## config.mk

```make
export PLATFORM = asap7
export DESIGN_NAME = fetch_queue_ifu
export DESIGN_NICKNAME = d
export VERILOG_FILES = /design/src/rtl/core_pkg.sv /design/src/rtl/fetch_slot_array.sv /design/src/rtl/fetch_queue_ifu.sv
export SDC_FILE = /design/constraint.sdc
export NUM_CORES = 1
export LEC_CHECK = 0
export BUFFER_PORTS_ARGS = -buffer_cell BUFx4_ASAP7_75t_R
export CAP_MARGIN = 20
export CORE_MARGIN = 2.5
export CORE_UTILIZATION = 45
export CORNER = BC
export CTS_CLUSTER_SIZE = 16
export DETAILED_ROUTE_END_ITERATION = 8
export GPL_TIMING_DRIVEN = 1
export PLACE_DENSITY_LB_ADDON = 0.05
export SLEW_MARGIN = 25
export SYNTH_ARGS = -nofsm -noshare
export SYNTH_HDL_FRONTEND = slang
export SYNTH_HIERARCHICAL = 1
export SYNTH_MINIMUM_KEEP_SIZE = 0
export SYNTH_SLANG_ARGS = --single-unit
```

## constraint.sdc

```tcl
# times in ps, capacitances in fF
create_clock -name clk -period 1185 [get_ports clk]
set_input_delay 296.25 -clock clk [delete_from_list [all_inputs] [get_ports clk]]
set_output_delay 296.25 -clock clk [all_outputs]
set_load 5 [all_outputs]
```

## src/rtl/core_pkg.sv

```systemverilog
// Shared fetch-path types and constants.
package core_pkg;

    localparam int          XLEN     = 64;
    localparam int          ILEN     = 32;
    localparam logic [63:0] RESET_PC = 64'h0000_0000_8000_0000;
    localparam logic [31:0] NOP_INST = 32'h0000_0013;

    // One fetch queue slot: PC captured at issue, instruction captured at response.
    typedef struct packed {
        logic [XLEN-1:0] pc;
        logic [ILEN-1:0] inst;
        logic            filled;
    } fq_entry_t;

endpackage

```

## src/rtl/fetch_slot_array.sv

```systemverilog
// Storage for the in-order fetch queue: PC written at issue, instruction at
// response, filled bit cleared on consume or flush. Head slot read combinationally.
module fetch_slot_array
    import core_pkg::*;
#(
    parameter int DEPTH = 4,
    localparam int IW   = $clog2(DEPTH)
) (
    input  logic            clk,
    input  logic            rst,
    input  logic            flush,
    input  logic            alloc_en,
    input  logic [IW-1:0]   alloc_idx,
    input  logic [XLEN-1:0] alloc_pc,
    input  logic            fill_en,
    input  logic [IW-1:0]   fill_idx,
    input  logic [ILEN-1:0] fill_inst,
    input  logic            clear_en,
    input  logic [IW-1:0]   clear_idx,
    input  logic [IW-1:0]   head_idx,
    output fq_entry_t       head_entry
);

    fq_entry_t slots [DEPTH];

    // Slot updates; alloc, fill and clear never target the same slot in one cycle.
    always_ff @(posedge clk or posedge rst) begin
        if (rst) begin
            for (int i = 0; i < DEPTH; i++) begin
                slots[i] <= '0;
            end
        end else if (flush) begin
            for (int i = 0; i < DEPTH; i++) begin
                slots[i].filled <= 1'b0;
            end
        end else begin
            if (alloc_en) begin
                slots[alloc_idx].pc <= alloc_pc;
            end
            if (fill_en) begin
                slots[fill_idx].inst   <= fill_inst;
                slots[fill_idx].filled <= 1'b1;
            end
            if (clear_en) begin
                slots[clear_idx].filled <= 1'b0;
            end
        end
    end

    assign head_entry = slots[head_idx];

endmodule

```

## src/rtl/fetch_queue_ifu.sv

```systemverilog
// Fetch unit: PC generator, DEPTH-entry in-order fetch queue, credit-limited
// request issue and drop counting for responses orphaned by a redirect.
// XLEN/ILEN must match core_pkg because the slot struct is sized from it.
module fetch_queue_ifu
    import core_pkg::*;
#(
    parameter int              XLEN_P   = core_pkg::XLEN,
    parameter int              ILEN_P   = core_pkg::ILEN,
    parameter int              DEPTH    = 4,
    parameter logic [XLEN-1:0] RESET_PC = core_pkg::RESET_PC,
    localparam int             PW       = $clog2(DEPTH) + 1
) (
    input  logic              clk,
    input  logic              rst,
    input  logic              redirect_valid,
    input  logic [XLEN_P-1:0] redirect_pc,
    output logic              imem_req_valid,
    output logic [XLEN_P-1:0] imem_req_addr,
    input  logic              imem_req_ready,
    input  logic              imem_rsp_valid,
    input  logic [ILEN_P-1:0] imem_rsp_data,
    output logic              id_valid,
    output logic [ILEN_P-1:0] id_inst,
    output logic [XLEN_P-1:0] id_pc,
    input  logic              id_ready,
    output logic [PW-1:0]     occupancy
);

    localparam int          IW      = PW - 1;
    localparam logic [PW:0] DEPTH_W = (PW+1)'(DEPTH);

    logic [PW-1:0]     alloc_ptr;
    logic [PW-1:0]     fill_ptr;
    logic [PW-1:0]     head_ptr;
    logic [PW-1:0]     drop_cnt;
    logic [XLEN_P-1:0] fetch_pc;

    logic [PW-1:0]     in_flight;
    logic [PW:0]       credit_used;
    logic              accept;
    logic              rsp_drop;
    logic              rsp_fill;
    logic              consume;
    logic [PW-1:0]     drop_on_redirect;
    fq_entry_t         head_entry;

    assign occupancy   = alloc_ptr - head_ptr;
    assign in_flight   = alloc_ptr - fill_ptr;
    assign credit_used = {1'b0, occupancy} + {1'b0, drop_cnt};

    // Outstanding drops consume credit so a redirect cannot overrun the memory side.
    assign imem_req_valid = !rst && !redirect_valid && (credit_used < DEPTH_W);
    assign imem_req_addr  = imem_req_valid ? fetch_pc : '0;
    assign accept         = imem_req_valid && imem_req_ready;

    assign rsp_drop = imem_rsp_valid && !redirect_valid && (drop_cnt != '0);
    assign rsp_fill = imem_rsp_valid && !redirect_valid && (drop_cnt == '0);

    assign id_valid = head_entry.filled;
    assign id_inst  = head_entry.filled ? head_entry.inst : NOP_INST;
    assign id_pc    = head_entry.filled ? head_entry.pc : '0;
    assign consume  = head_entry.filled && id_ready && !redirect_valid;

    // Every issued-but-unfilled request becomes a drop; a response this cycle retires one.
    assign drop_on_redirect = drop_cnt + in_flight - PW'(imem_rsp_valid);

    fetch_slot_array #(
        .DEPTH(DEPTH)
    ) u_slots (
        .clk       (clk),
        .rst       (rst),
        .flush     (redirect_valid),
        .alloc_en  (accept),
        .alloc_idx (alloc_ptr[IW-1:0]),
        .alloc_pc  (fetch_pc),
        .fill_en   (rsp_fill),
        .fill_idx  (fill_ptr[IW-1:0]),
        .fill_inst (imem_rsp_data),
        .clear_en  (consume),
        .clear_idx (head_ptr[IW-1:0]),
        .head_idx  (head_ptr[IW-1:0]),
        .head_entry(head_entry)
    );

    // Pointer, PC and drop-counter state; redirect overrides all other updates.
    always_ff @(posedge clk or posedge rst) begin
        if (rst) begin
            alloc_ptr <= '0;
            fill_ptr  <= '0;
            head_ptr  <= '0;
            drop_cnt  <= '0;
            fetch_pc  <= RESET_PC;
        end else if (redirect_valid) begin
            alloc_ptr <= '0;
            fill_ptr  <= '0;
            head_ptr  <= '0;
            drop_cnt  <= drop_on_redirect;
            fetch_pc  <= redirect_pc;
        end else begin
            if (accept) begin
                alloc_ptr <= alloc_ptr + PW'(1);
                fetch_pc  <= fetch_pc + XLEN_P'(4);
            end
            if (rsp_drop) begin
                drop_cnt <= drop_cnt - PW'(1);
            end
            if (rsp_fill) begin
                fill_ptr <= fill_ptr + PW'(1);
            end
            if (consume) begin
                head_ptr <= head_ptr + PW'(1);
            end
        end
    end

    // A response must correspond to a pending drop or an issued, unfilled slot.
    assert property (@(posedge clk) disable iff (rst)
        imem_rsp_valid |-> ((drop_cnt != '0) || (alloc_ptr != fill_ptr)));

endmodule

```

==> results of run 1 <==
[final cells by class]
| cell class | instances | area share |
|---|---|---|
| Tap cell | 276 | 0.0178 |
| Clock buffer | 37 | 0.0247 |
| Sequential cell | 464 | 0.390 |
| Inverter | 495 | 0.0485 |
| Multi-Input combinational cell | 1769 | 0.403 |
| Tie cell | 464 | 0.0450 |
| Timing Repair Buffer | 305 | 0.0714 |
[layout by cell type (no fill, tap or decap), drive strengths merged, types with 2 or more instances in the layout]
| cell type | instances |
|---|---|
| INV | 495 |
| DFFASRHQN | 464 |
| TIEHI | 464 |
| OA21 | 388 |
| BUF | 342 |
| OR5 | 240 |
| AO21 | 199 |
| NAND2 | 169 |
| AND2 | 128 |
| NOR2 | 115 |
| OA211 | 105 |
| OR4 | 95 |
| AND5 | 67 |
| AOI21 | 67 |
| OR3 | 65 |
| XNOR2 | 31 |
| OAI21 | 13 |
| AND3 | 13 |
| AO32 | 12 |
| AND4 | 12 |
| AO221 | 12 |
| OR2 | 12 |
| AO22 | 7 |
| FA | 5 |
| XOR2 | 4 |
| OAI22 | 3 |
| NOR3 | 2 |
| AOI221 | 2 |
[layer usage]
layer	routed length, um	vias to the layer above
M5	222	0
M4	1350	182
M2	4430	17806
M6	0	0
M1	-	11016
M7	0	-
M3	5190	2208
[logic make-up after synthesis]
group / synth area share
buf+inv: 0.114
fa+ha+maj: 0.00253
other cells: 0.000217
xor+xnor: 0.0140
simple gates: 0.226
compound gates: 0.208
flops: 0.435
[how the worst min path moves through the flow]
stage,startpoint,to,slack (ps),cells past startpoint
CTS,u_slots/slots[96],u_slots/slots[96],41,1
global placement,u_slots/slots[51],u_slots/slots[51],41,1
detailed placement,u_slots/slots[47],u_slots/slots[47],41,1
finish,u_slots/slots[73],u_slots/slots[73],41,1
floorplan,u_slots/slots[46],u_slots/slots[46],40,1
global route,u_slots/slots[77],u_slots/slots[77],42,1
[metrics by stage]
step / hold slack (ps) / instances / util / worst slack, ps / power [W]
2_1_floorplan: 39.7 / 3501 / - / 144 / 0.00145
3_3_place_gp: 40.6 / 3765 / 0.493 / 327 / 0.00156
3_5_place_dp: 41.0 / 3768 / 0.494 / 320 / 0.00157
4_1_cts: 41.2 / 3805 / 0.507 / 321 / 0.00205
5_1_grt: 41.6 / 3810 / 0.508 / 311 / 0.00211
6_report: 40.8 / 3810 / 0.508 / 330 / 0.00205
[power by group through the flow]
stage                     Sequential (W)  Combinational [W]  Clock [W]
after floorplan                 0.000775           0.000675          0
after global placement          0.000774           0.000791          0
after detailed placement        0.000775           0.000794          0
after CTS                       0.000766           0.000799   0.000485
after global routing            0.000772           0.000835   0.000504
final                           0.000765           0.000800   0.000483
[registers in the layout, indices dropped and copies added, names as in the netlist]
signal,flops
alloc_ptr,3
fill_ptr,3
head_ptr,3
u_slots/slots,388
fetch_pc,64
drop_cnt,3
==> metrics.txt, run 1 <==
placed wire-length estimate=6730 um; switching part of the total=0.345; final RePlAce weighted congestion=0.557; gr usage total=0.105; Cell Int Power=0.00134 W; H-Tree Depth=2; Port Buffers=266; n_diodes=0; Post-CTS Hold Fix Bufs=0; IO Count=267; GR peak layer=M2; M3 track demand over resource=0.200; CP delay by family, top=buffers and inverters; worst flop-to-flop path endpoint=u_slots/slots[46]; WP data arrival=559 ps; minimum clock period=855 ps; Die Area=1220 um2; top-count cell post-synth=INVx1; Setup-failing EPs final=0; Comb pwr share=0.391; Leakage=238 nW; # clock sinks=464; CP max stage delay=63 ps; Synth Register Bits=464; Slew Limit Fails=0; RSZ-0062 raised after global routing=false; largest net degree at the start of global routing=193; Post-CTS Setup Inserts=0; clock-pin slew on the worst setup and hold paths=11 ps; hold crit path type=register to register; syn_area_per_cell=0.133 um2; critical path class=input port to primary output; row count=110; PwrDens=4540 nW/um2; sequential power share=0.374; first-pass GRT wire length=16500 um; post-CTS sizing=0; DR WL/cell=2.93 um; crit end category=primary output; placement-stage cell area=439 um2; CP startpoint kind=input port; cells on worst reg2reg path=12; synth-to-layout area growth=11.7%; CP bufs+invs=3; GR Util M4=0.0406; synth top area cells=DFFASRHQNx1 (44%), OA21x2 (9.8%), OR5x1 (6.9%), INVx1 (5.3%), AO21x1 (4.3%); top_reg_cell synth=DFFASRHQNx1; total number of vias=31212; Max Cap Viol=0; post-route DRC violation count=0; outcome=complete, no violations; CP startpoint=redirect_valid; Clock power frac=0.236; TritonCTS clock tree=built; worst path required time=889 ps; Slowest-stage cell, CP=OR3x2; mean number of vias per cell=8.19; DR iter-0 viols=679; Layout fillers=4762; Synth top cells by count=INVx1 (494), DFFASRHQNx1 (464), OA21x2 (388); worst rel slew slack=0.221; synth warn=33; post-route ant nets=0; CTS Buf Count=34; grt M2 use=0.258; final setup skew=8.58 ps; cell depth of the worst setup path=6; Final period util=0.722; Initial Util=0.455; vias in the first global route=27190; synthesized area=404 um2; overall routed net length=11200 um; post-synthesis sequential area ratio=0.435; worst-path cell chain=BUFx5 > OR3x1 > OR3x2 > BUFx3 > NOR2x1 > BUFx4; share of post-route cells with drive strength above 1=0.290; setup tns final=0 ps; gr ovfl total=0; R2R setup slack=575 ps; multi-input logic area=182 um2; die height=35.0 um; Synth Instances=3039; area of the core=889 um2; post-synth top area share=0.435; nets@finish=3640; R2R Path Start=head_ptr[0]; Clock Latency Late Sink=73 ps; Distinct cells, synth=40; maximum VDD drop=0.00155 V; Max Freq=1170 MHz; Die Wd=35.0 um; Final Instance Area=451 um2; most area-hungry cell type in the Yosys netlist=DFFASRHQNx1; drt first pass iters=4; CTS max path bufs=3; Critical Path End=imem_req_addr[18]; Worst Path Max Fanout=103; clock root cell=BUFx8; total area of sequential cells=176 um2; Final Hold Vio Count=0; asr flop ratio synth=1.00; Psw=0.000707 W; worst-margin pin slew=249 ps
Note: power is estimated with default switching activity, not from simulation.
==> run 2: changes to the inputs <==
- clock period: 1185 -> 873 ps (I/O delays scaled with it)
==> metrics.txt, run 2 (synthesized netlist as in run 1, its figures left out) <==
Max Cap Viol=0 (unchanged); Post-CTS Setup Inserts=0 (unchanged); CP delay by family, top=buffers and inverters (unchanged); Final period util=0.900; sequential power share=0.372 (was 0.374); n_diodes=0 (unchanged); row count=110 (unchanged); hold slack=40.8 ps (about the same); Cell Int Power=0.00183 W (was 0.00134 W); DR iter-0 viols=820 (was 679); routed wl M4=1360 um (was 1350 um); R2R setup slack=287 ps (was 575 ps); Max Freq=1270 MHz; DR WL/cell=2.96 um (was 2.93 um); switching part of the total=0.345 (about the same); outcome=complete, no violations (unchanged); post-route DRC violation count=0 (unchanged); M2 Wirelength=4520 um (was 4430 um); Post-CTS Hold Fix Bufs=0 (unchanged); share of post-route cells with drive strength above 1=0.291 (was 0.290); placed cells=3774 (was 3768); final setup margin=87.4 ps (was 330 ps); placement-stage cell area=440 um2 (was 439 um2); Port Buffers=266 (unchanged); total area of sequential cells=176 um2 (unchanged); final setup skew=6.93 ps (was 8.58 ps); final RePlAce weighted congestion=0.556 (was 0.557); hold crit path type=register to register (unchanged); Slowest-stage cell, CP=INVx2 (was OR3x2); most common library cell in the layout ignoring fill and taps=INVx1 (unchanged); Clock power frac=0.234 (was 0.236); PwrDens=6170 nW/um2 (was 4540 nW/um2); critical path class=register to primary output (was input port to primary output); Comb pwr share=0.394 (was 0.391); post-route ant nets=0 (unchanged); multi-input logic area=182 um2 (unchanged); final cell count without fillers=3816 (was 3810); crit end category=primary output (unchanged); total number of vias=31418 (was 31212); clock-pin slew on the worst setup and hold paths=12 ps (was 11 ps); die height=35.0 um (unchanged); CP startpoint kind=register (was input port); CP bufs+invs=4 (was 3); drt first pass iters=4 (unchanged); max reg flops=388 (unchanged); area of the core=889 um2 (unchanged); overall routed net length=11300 um (was 11200 um); gr ovfl total=0 (unchanged); CP max stage delay=79 ps (was 63 ps); vias in the first global route=27090 (was 27190); Initial Util=0.455 (unchanged); post-CTS sizing=0 (unchanged); Setup-failing EPs final=0 (unchanged); TritonCTS clock tree=built (unchanged); H-Tree Depth=2 (unchanged); Die Wd=35.0 um (unchanged); top sig layer=M5 (unchanged); mean number of vias per cell=8.23 (was 8.19); CTS max path bufs=3 (unchanged); placed wire-length estimate=6720 um (was 6730 um); worst-path cell chain=INVx2 > INVx2 > OA211x2 > AO21x2 > BUFx3 > AND2x2 > BUFx4 (was BUFx5 > OR3x1 > OR3x2 > BUFx3 > NOR2x1 > BUFx4); worst path required time=655 ps (was 889 ps); setup tns final=0 ps (unchanged); Die Area=1220 um2 (unchanged); CTS Buf Count=34 (unchanged); clock root cell=BUFx8 (unchanged); CP most frequent cell=INVx2; biggest regs=u_slots/slots x388, fetch_pc x64 (unchanged); IO Count=267 (unchanged); first-pass GRT wire length=16600 um (was 16500 um); Final Instance Area=453 um2 (was 451 um2); worst-margin pin slew=242 ps (was 249 ps); worst rel slew slack=0.243 (was 0.221); gr usage total=0.106 (was 0.105); Clock Latency Late Sink=71 ps (was 73 ps); commonest cells after routing, fill and taps aside=INVx1 (484), DFFASRHQNx1 (464), TIEHIx1 (464), OA21x2 (388), BUFx4 (265) (unchanged); Psw=0.000964 W (was 0.000707 W); minimum clock period=786 ps; Slew Limit Fails=0 (unchanged); synth-to-layout area growth=12.0% (was 11.7%); Layout fillers=4625 (was 4762); worst slack, placed=179 ps (was 320 ps); Worst Path Max Fanout=61 (was 103); # clock sinks=464 (unchanged); Final Hold Vio Count=0 (unchanged); RSZ-0062 raised after global routing=false (unchanged); DR WL M3=5180 um (was 5190 um); maximum VDD drop=0.00235 V (was 0.00155 V); Most flops, register=u_slots/slots (unchanged); Leakage=240 nW (was 238 nW); largest net degree at the start of global routing=155 (was 193); WP data arrival=567 ps (was 559 ps); nets@finish=3646 (was 3640)
[run 2: cell types whose count changed in the layout (fill, tap and decap cells not counted)]
cell | previous run | this run
BUFx12 | 1 | 0
INVx6 | 0 | 1
BUFx3 | 23 | 26
INVx3 | 6 | 5
BUFx6f | 10 | 12
BUFx16f | 35 | 39
BUFx10 | 2 | 0
[run 2: cell type report]
class	count	share of cell area
clock buffer	37	0.0246
inverter	495	0.0485
multi-input combinational	1769	0.402
sequential	464	0.389
tap	276	0.0178
tie	464	0.0448
timing repair buffer	311	0.0739
[run 2: worst paths after layout]
path | startpoint | end | depth (start not counted)
min in group asynchronous | rst | u_slots/slots[384] | 2
max in group asynchronous | rst | u_slots/slots[47] | 3
hold / removal | u_slots/slots[88] | u_slots/slots[88] | 1
hold reg to reg | u_slots/slots[88] | u_slots/slots[88] | 1
setup reg to reg | head_ptr[0] | u_slots/slots[251] | 11
setup / recovery | head_ptr[1] | id_pc[25] | 7
[run 2: metal layers]
layer / up-vias / GRT usage
M1: 11028 / -
M3: 2314 / 0.200
M4: 176 / 0.0391
M2: 17900 / 0.261
M5: 0 / 0.0158
M6: 0 / 0
M7: - / 0
[run 2: through the flow]
stage,power (W),utilization
after floorplan,0.00196,-
after detailed placement,0.00213,0.495
after global placement,0.00213,0.494
after CTS,0.00279,0.508
final,0.00279,0.509
after global routing,0.00288,0.509
[run 2: worst reg2reg max path, stage delays in order (launching register included)]
cell and delay [ps]:
DFFASRHQNx1 56, INVx3 55, NAND2x1 40, FAx1 75, AO21x1 26, OAI22x1 10
OR4x1 33, INVx2 12, BUFx6f 39, AND4x1 147, BUFx6f 35, OA21x2 39
[run 2: power by group through the flow]
stage,sequential (W),clock (W),combinational (W)
floorplan,0.00104,0,0.000916
detailed placement,0.00105,0,0.00108
global route,0.00105,0.000682,0.00115
finish,0.00104,0.000654,0.00110
CTS,0.00104,0.000659,0.00109
global placement,0.00105,0,0.00108
==> run 3: changes to the inputs <==
- CORE_MARGIN: 2.5 -> 1.2
- PLACE_DENSITY_LB_ADDON: 0.05 -> 0.3
==> metrics.txt, run 3 (synthesized netlist as in run 1, its figures left out) <==
Max Freq=1420 MHz (was 1270 MHz); n_diodes=0 (unchanged); minimum clock period=706 ps (was 786 ps); commonest cells after routing, fill and taps aside=INVx1 (484), DFFASRHQNx1 (464), TIEHIx1 (464), OA21x2 (388), BUFx4 (265) (unchanged); Slew Limit Fails=0 (unchanged); Final period util=0.809 (was 0.900); post-route DRC violation count=0 (unchanged); Port Buffers=266 (unchanged); worst-margin pin slew=236 ps (was 242 ps); hold crit path type=register to register (unchanged); biggest regs=u_slots/slots x388, fetch_pc x64 (unchanged); placed wire-length estimate=6030 um (was 6720 um); DR WL/cell=2.70 um (was 2.96 um); Initial Util=0.455 (unchanged); Setup-failing EPs final=0 (unchanged); RSZ-0062 raised after global routing=false (unchanged); outcome=complete, no violations (unchanged); CP startpoint=head_ptr[0] (was head_ptr[1]); Post-CTS Hold Fix Bufs=0 (unchanged); final RePlAce weighted congestion=0.553 (was 0.556); clock root cell=BUFx8 (unchanged); CTS max path bufs=3 (unchanged); gr usage total=0.114 (was 0.106); TritonCTS clock tree=built (unchanged); overall routed net length=10300 um (was 11300 um); worst rel slew slack=0.261 (was 0.243); share of post-route cells with drive strength above 1=0.290 (was 0.291); clock-pin slew on the worst setup and hold paths=11 ps (was 12 ps); placement-stage cell area=439 um2 (was 440 um2); Die Area=1050 um2 (was 1220 um2); Post-CTS Setup Inserts=0 (unchanged); mean number of vias per cell=8.13 (was 8.23); first-pass GRT wire length=15400 um (was 16600 um); Most flops, register=u_slots/slots (unchanged); gr ovfl total=0 (unchanged); drt first pass iters=4 (unchanged); Die Wd=32.4 um (was 35.0 um); vias in the first global route=26482 (was 27090); CP startpoint kind=register (unchanged); Final Hold Vio Count=0 (unchanged); worst hold path startpoint=u_slots/slots[67] (was u_slots/slots[88]); post-layout util=0.508 (was 0.509); critical path class=register to primary output (unchanged); setup tns final=0 ps (unchanged); nets@finish=3639 (was 3646); crit end category=primary output (unchanged); DR iter-0 viols=1013 (was 820); post-CTS sizing=0 (unchanged); IO Count=267 (unchanged); largest net degree at the start of global routing=193 (was 155); most common library cell in the layout ignoring fill and taps=INVx1 (unchanged); synth-to-layout area growth=11.6% (was 12.0%); PwrDens=6120 nW/um2 (was 6170 nW/um2); worst path required time=655 ps (about the same); die height=32.4 um (was 35.0 um); row count=110 (unchanged); final setup skew=7.57 ps (was 6.93 ps); # clock sinks=464 (unchanged); maximum VDD drop=0.00227 V (was 0.00235 V); Worst Path Max Fanout=57 (was 61); Leakage=237 nW (was 240 nW); total number of vias=30943 (was 31418); Final Instance Area=451 um2 (was 453 um2); area of the core=889 um2 (unchanged); R2R Path Start=head_ptr[0] (unchanged); CTS Buf Count=34 (unchanged); Max Cap Viol=0 (unchanged); post-route ant nets=0 (unchanged); H-Tree Depth=2 (unchanged); WP data arrival=488 ps (was 567 ps); final cell count without fillers=3808 (was 3816); Clock Latency Late Sink=71 ps (about the same); placed cells=3767 (was 3774); max reg flops=388 (unchanged)
[run 3: changes by cell type in the layout (fill, tap and decap cells not counted), sizes merged]
cell	previous run	this run
BUF	348	339
INV	495	496
[run 3: worst paths after layout]
| check | endpoint | slack [ps] | depth (start not counted) |
|---|---|---|---|
| max | imem_req_addr[18] | 167 | 9 |
| min | u_slots/slots[67] | 41 | 1 |
| max reg2reg | u_slots/slots[144] | 264 | 12 |
| min reg2reg | u_slots/slots[67] | 41 | 1 |
| max in group asynchronous | u_slots/slots[205] | 551 | 4 |
| min in group asynchronous | u_slots/slots[264] | 163 | 2 |
[run 3: power by group]
group / switching, W / internal (W)
clock network: 0.000293 / 0.000340
logic: 0.000545 / 0.000544
registers: 0.000118 / 0.000920
[run 3: worst max-delay path, stage by stage, from the launching register on]
cell and delay [ps]:
DFFASRHQNx1 56, INVx3 28, NAND2x1 34, FAx1 70
AO21x1 28, OAI22x1 14, OR3x2 76, BUFx3 53
NOR2x1 14, BUFx4 25
[run 3: area by class of cell]
cell class,instances,area (um2)
Fill cell,4731,438
Multi-Input combinational cell,1769,182
Sequential cell,464,176
Timing Repair Buffer,304,32.2
Inverter,495,21.9
Tie cell,464,20.3
Clock buffer,35,10.5
Tap cell,276,8.05
Clock inverter,1,0.146
[run 3: metrics by stage]
step	hold slack, ps	total power [W]	setup slack, ps
finish	41.0	0.00276	167
detailed placement	41.0	0.00213	187
global route	41.7	0.00284	146
global placement	40.6	0.00212	189
CTS	41.2	0.00275	156
floorplan	39.7	0.00196	286
[run 3: routing by layer]
metal  vias to the layer above  wire [um]  part of all wire  GRT usage
M7                           -          0                 0          0
M6                           0          0                 0          0
M5                           0        158             0.015     0.0121
M4                         171       1430              0.14     0.0367
M3                        2496       4870              0.47      0.223
M2                       17264       3820              0.37      0.287
M1                       11012          -                 -          -
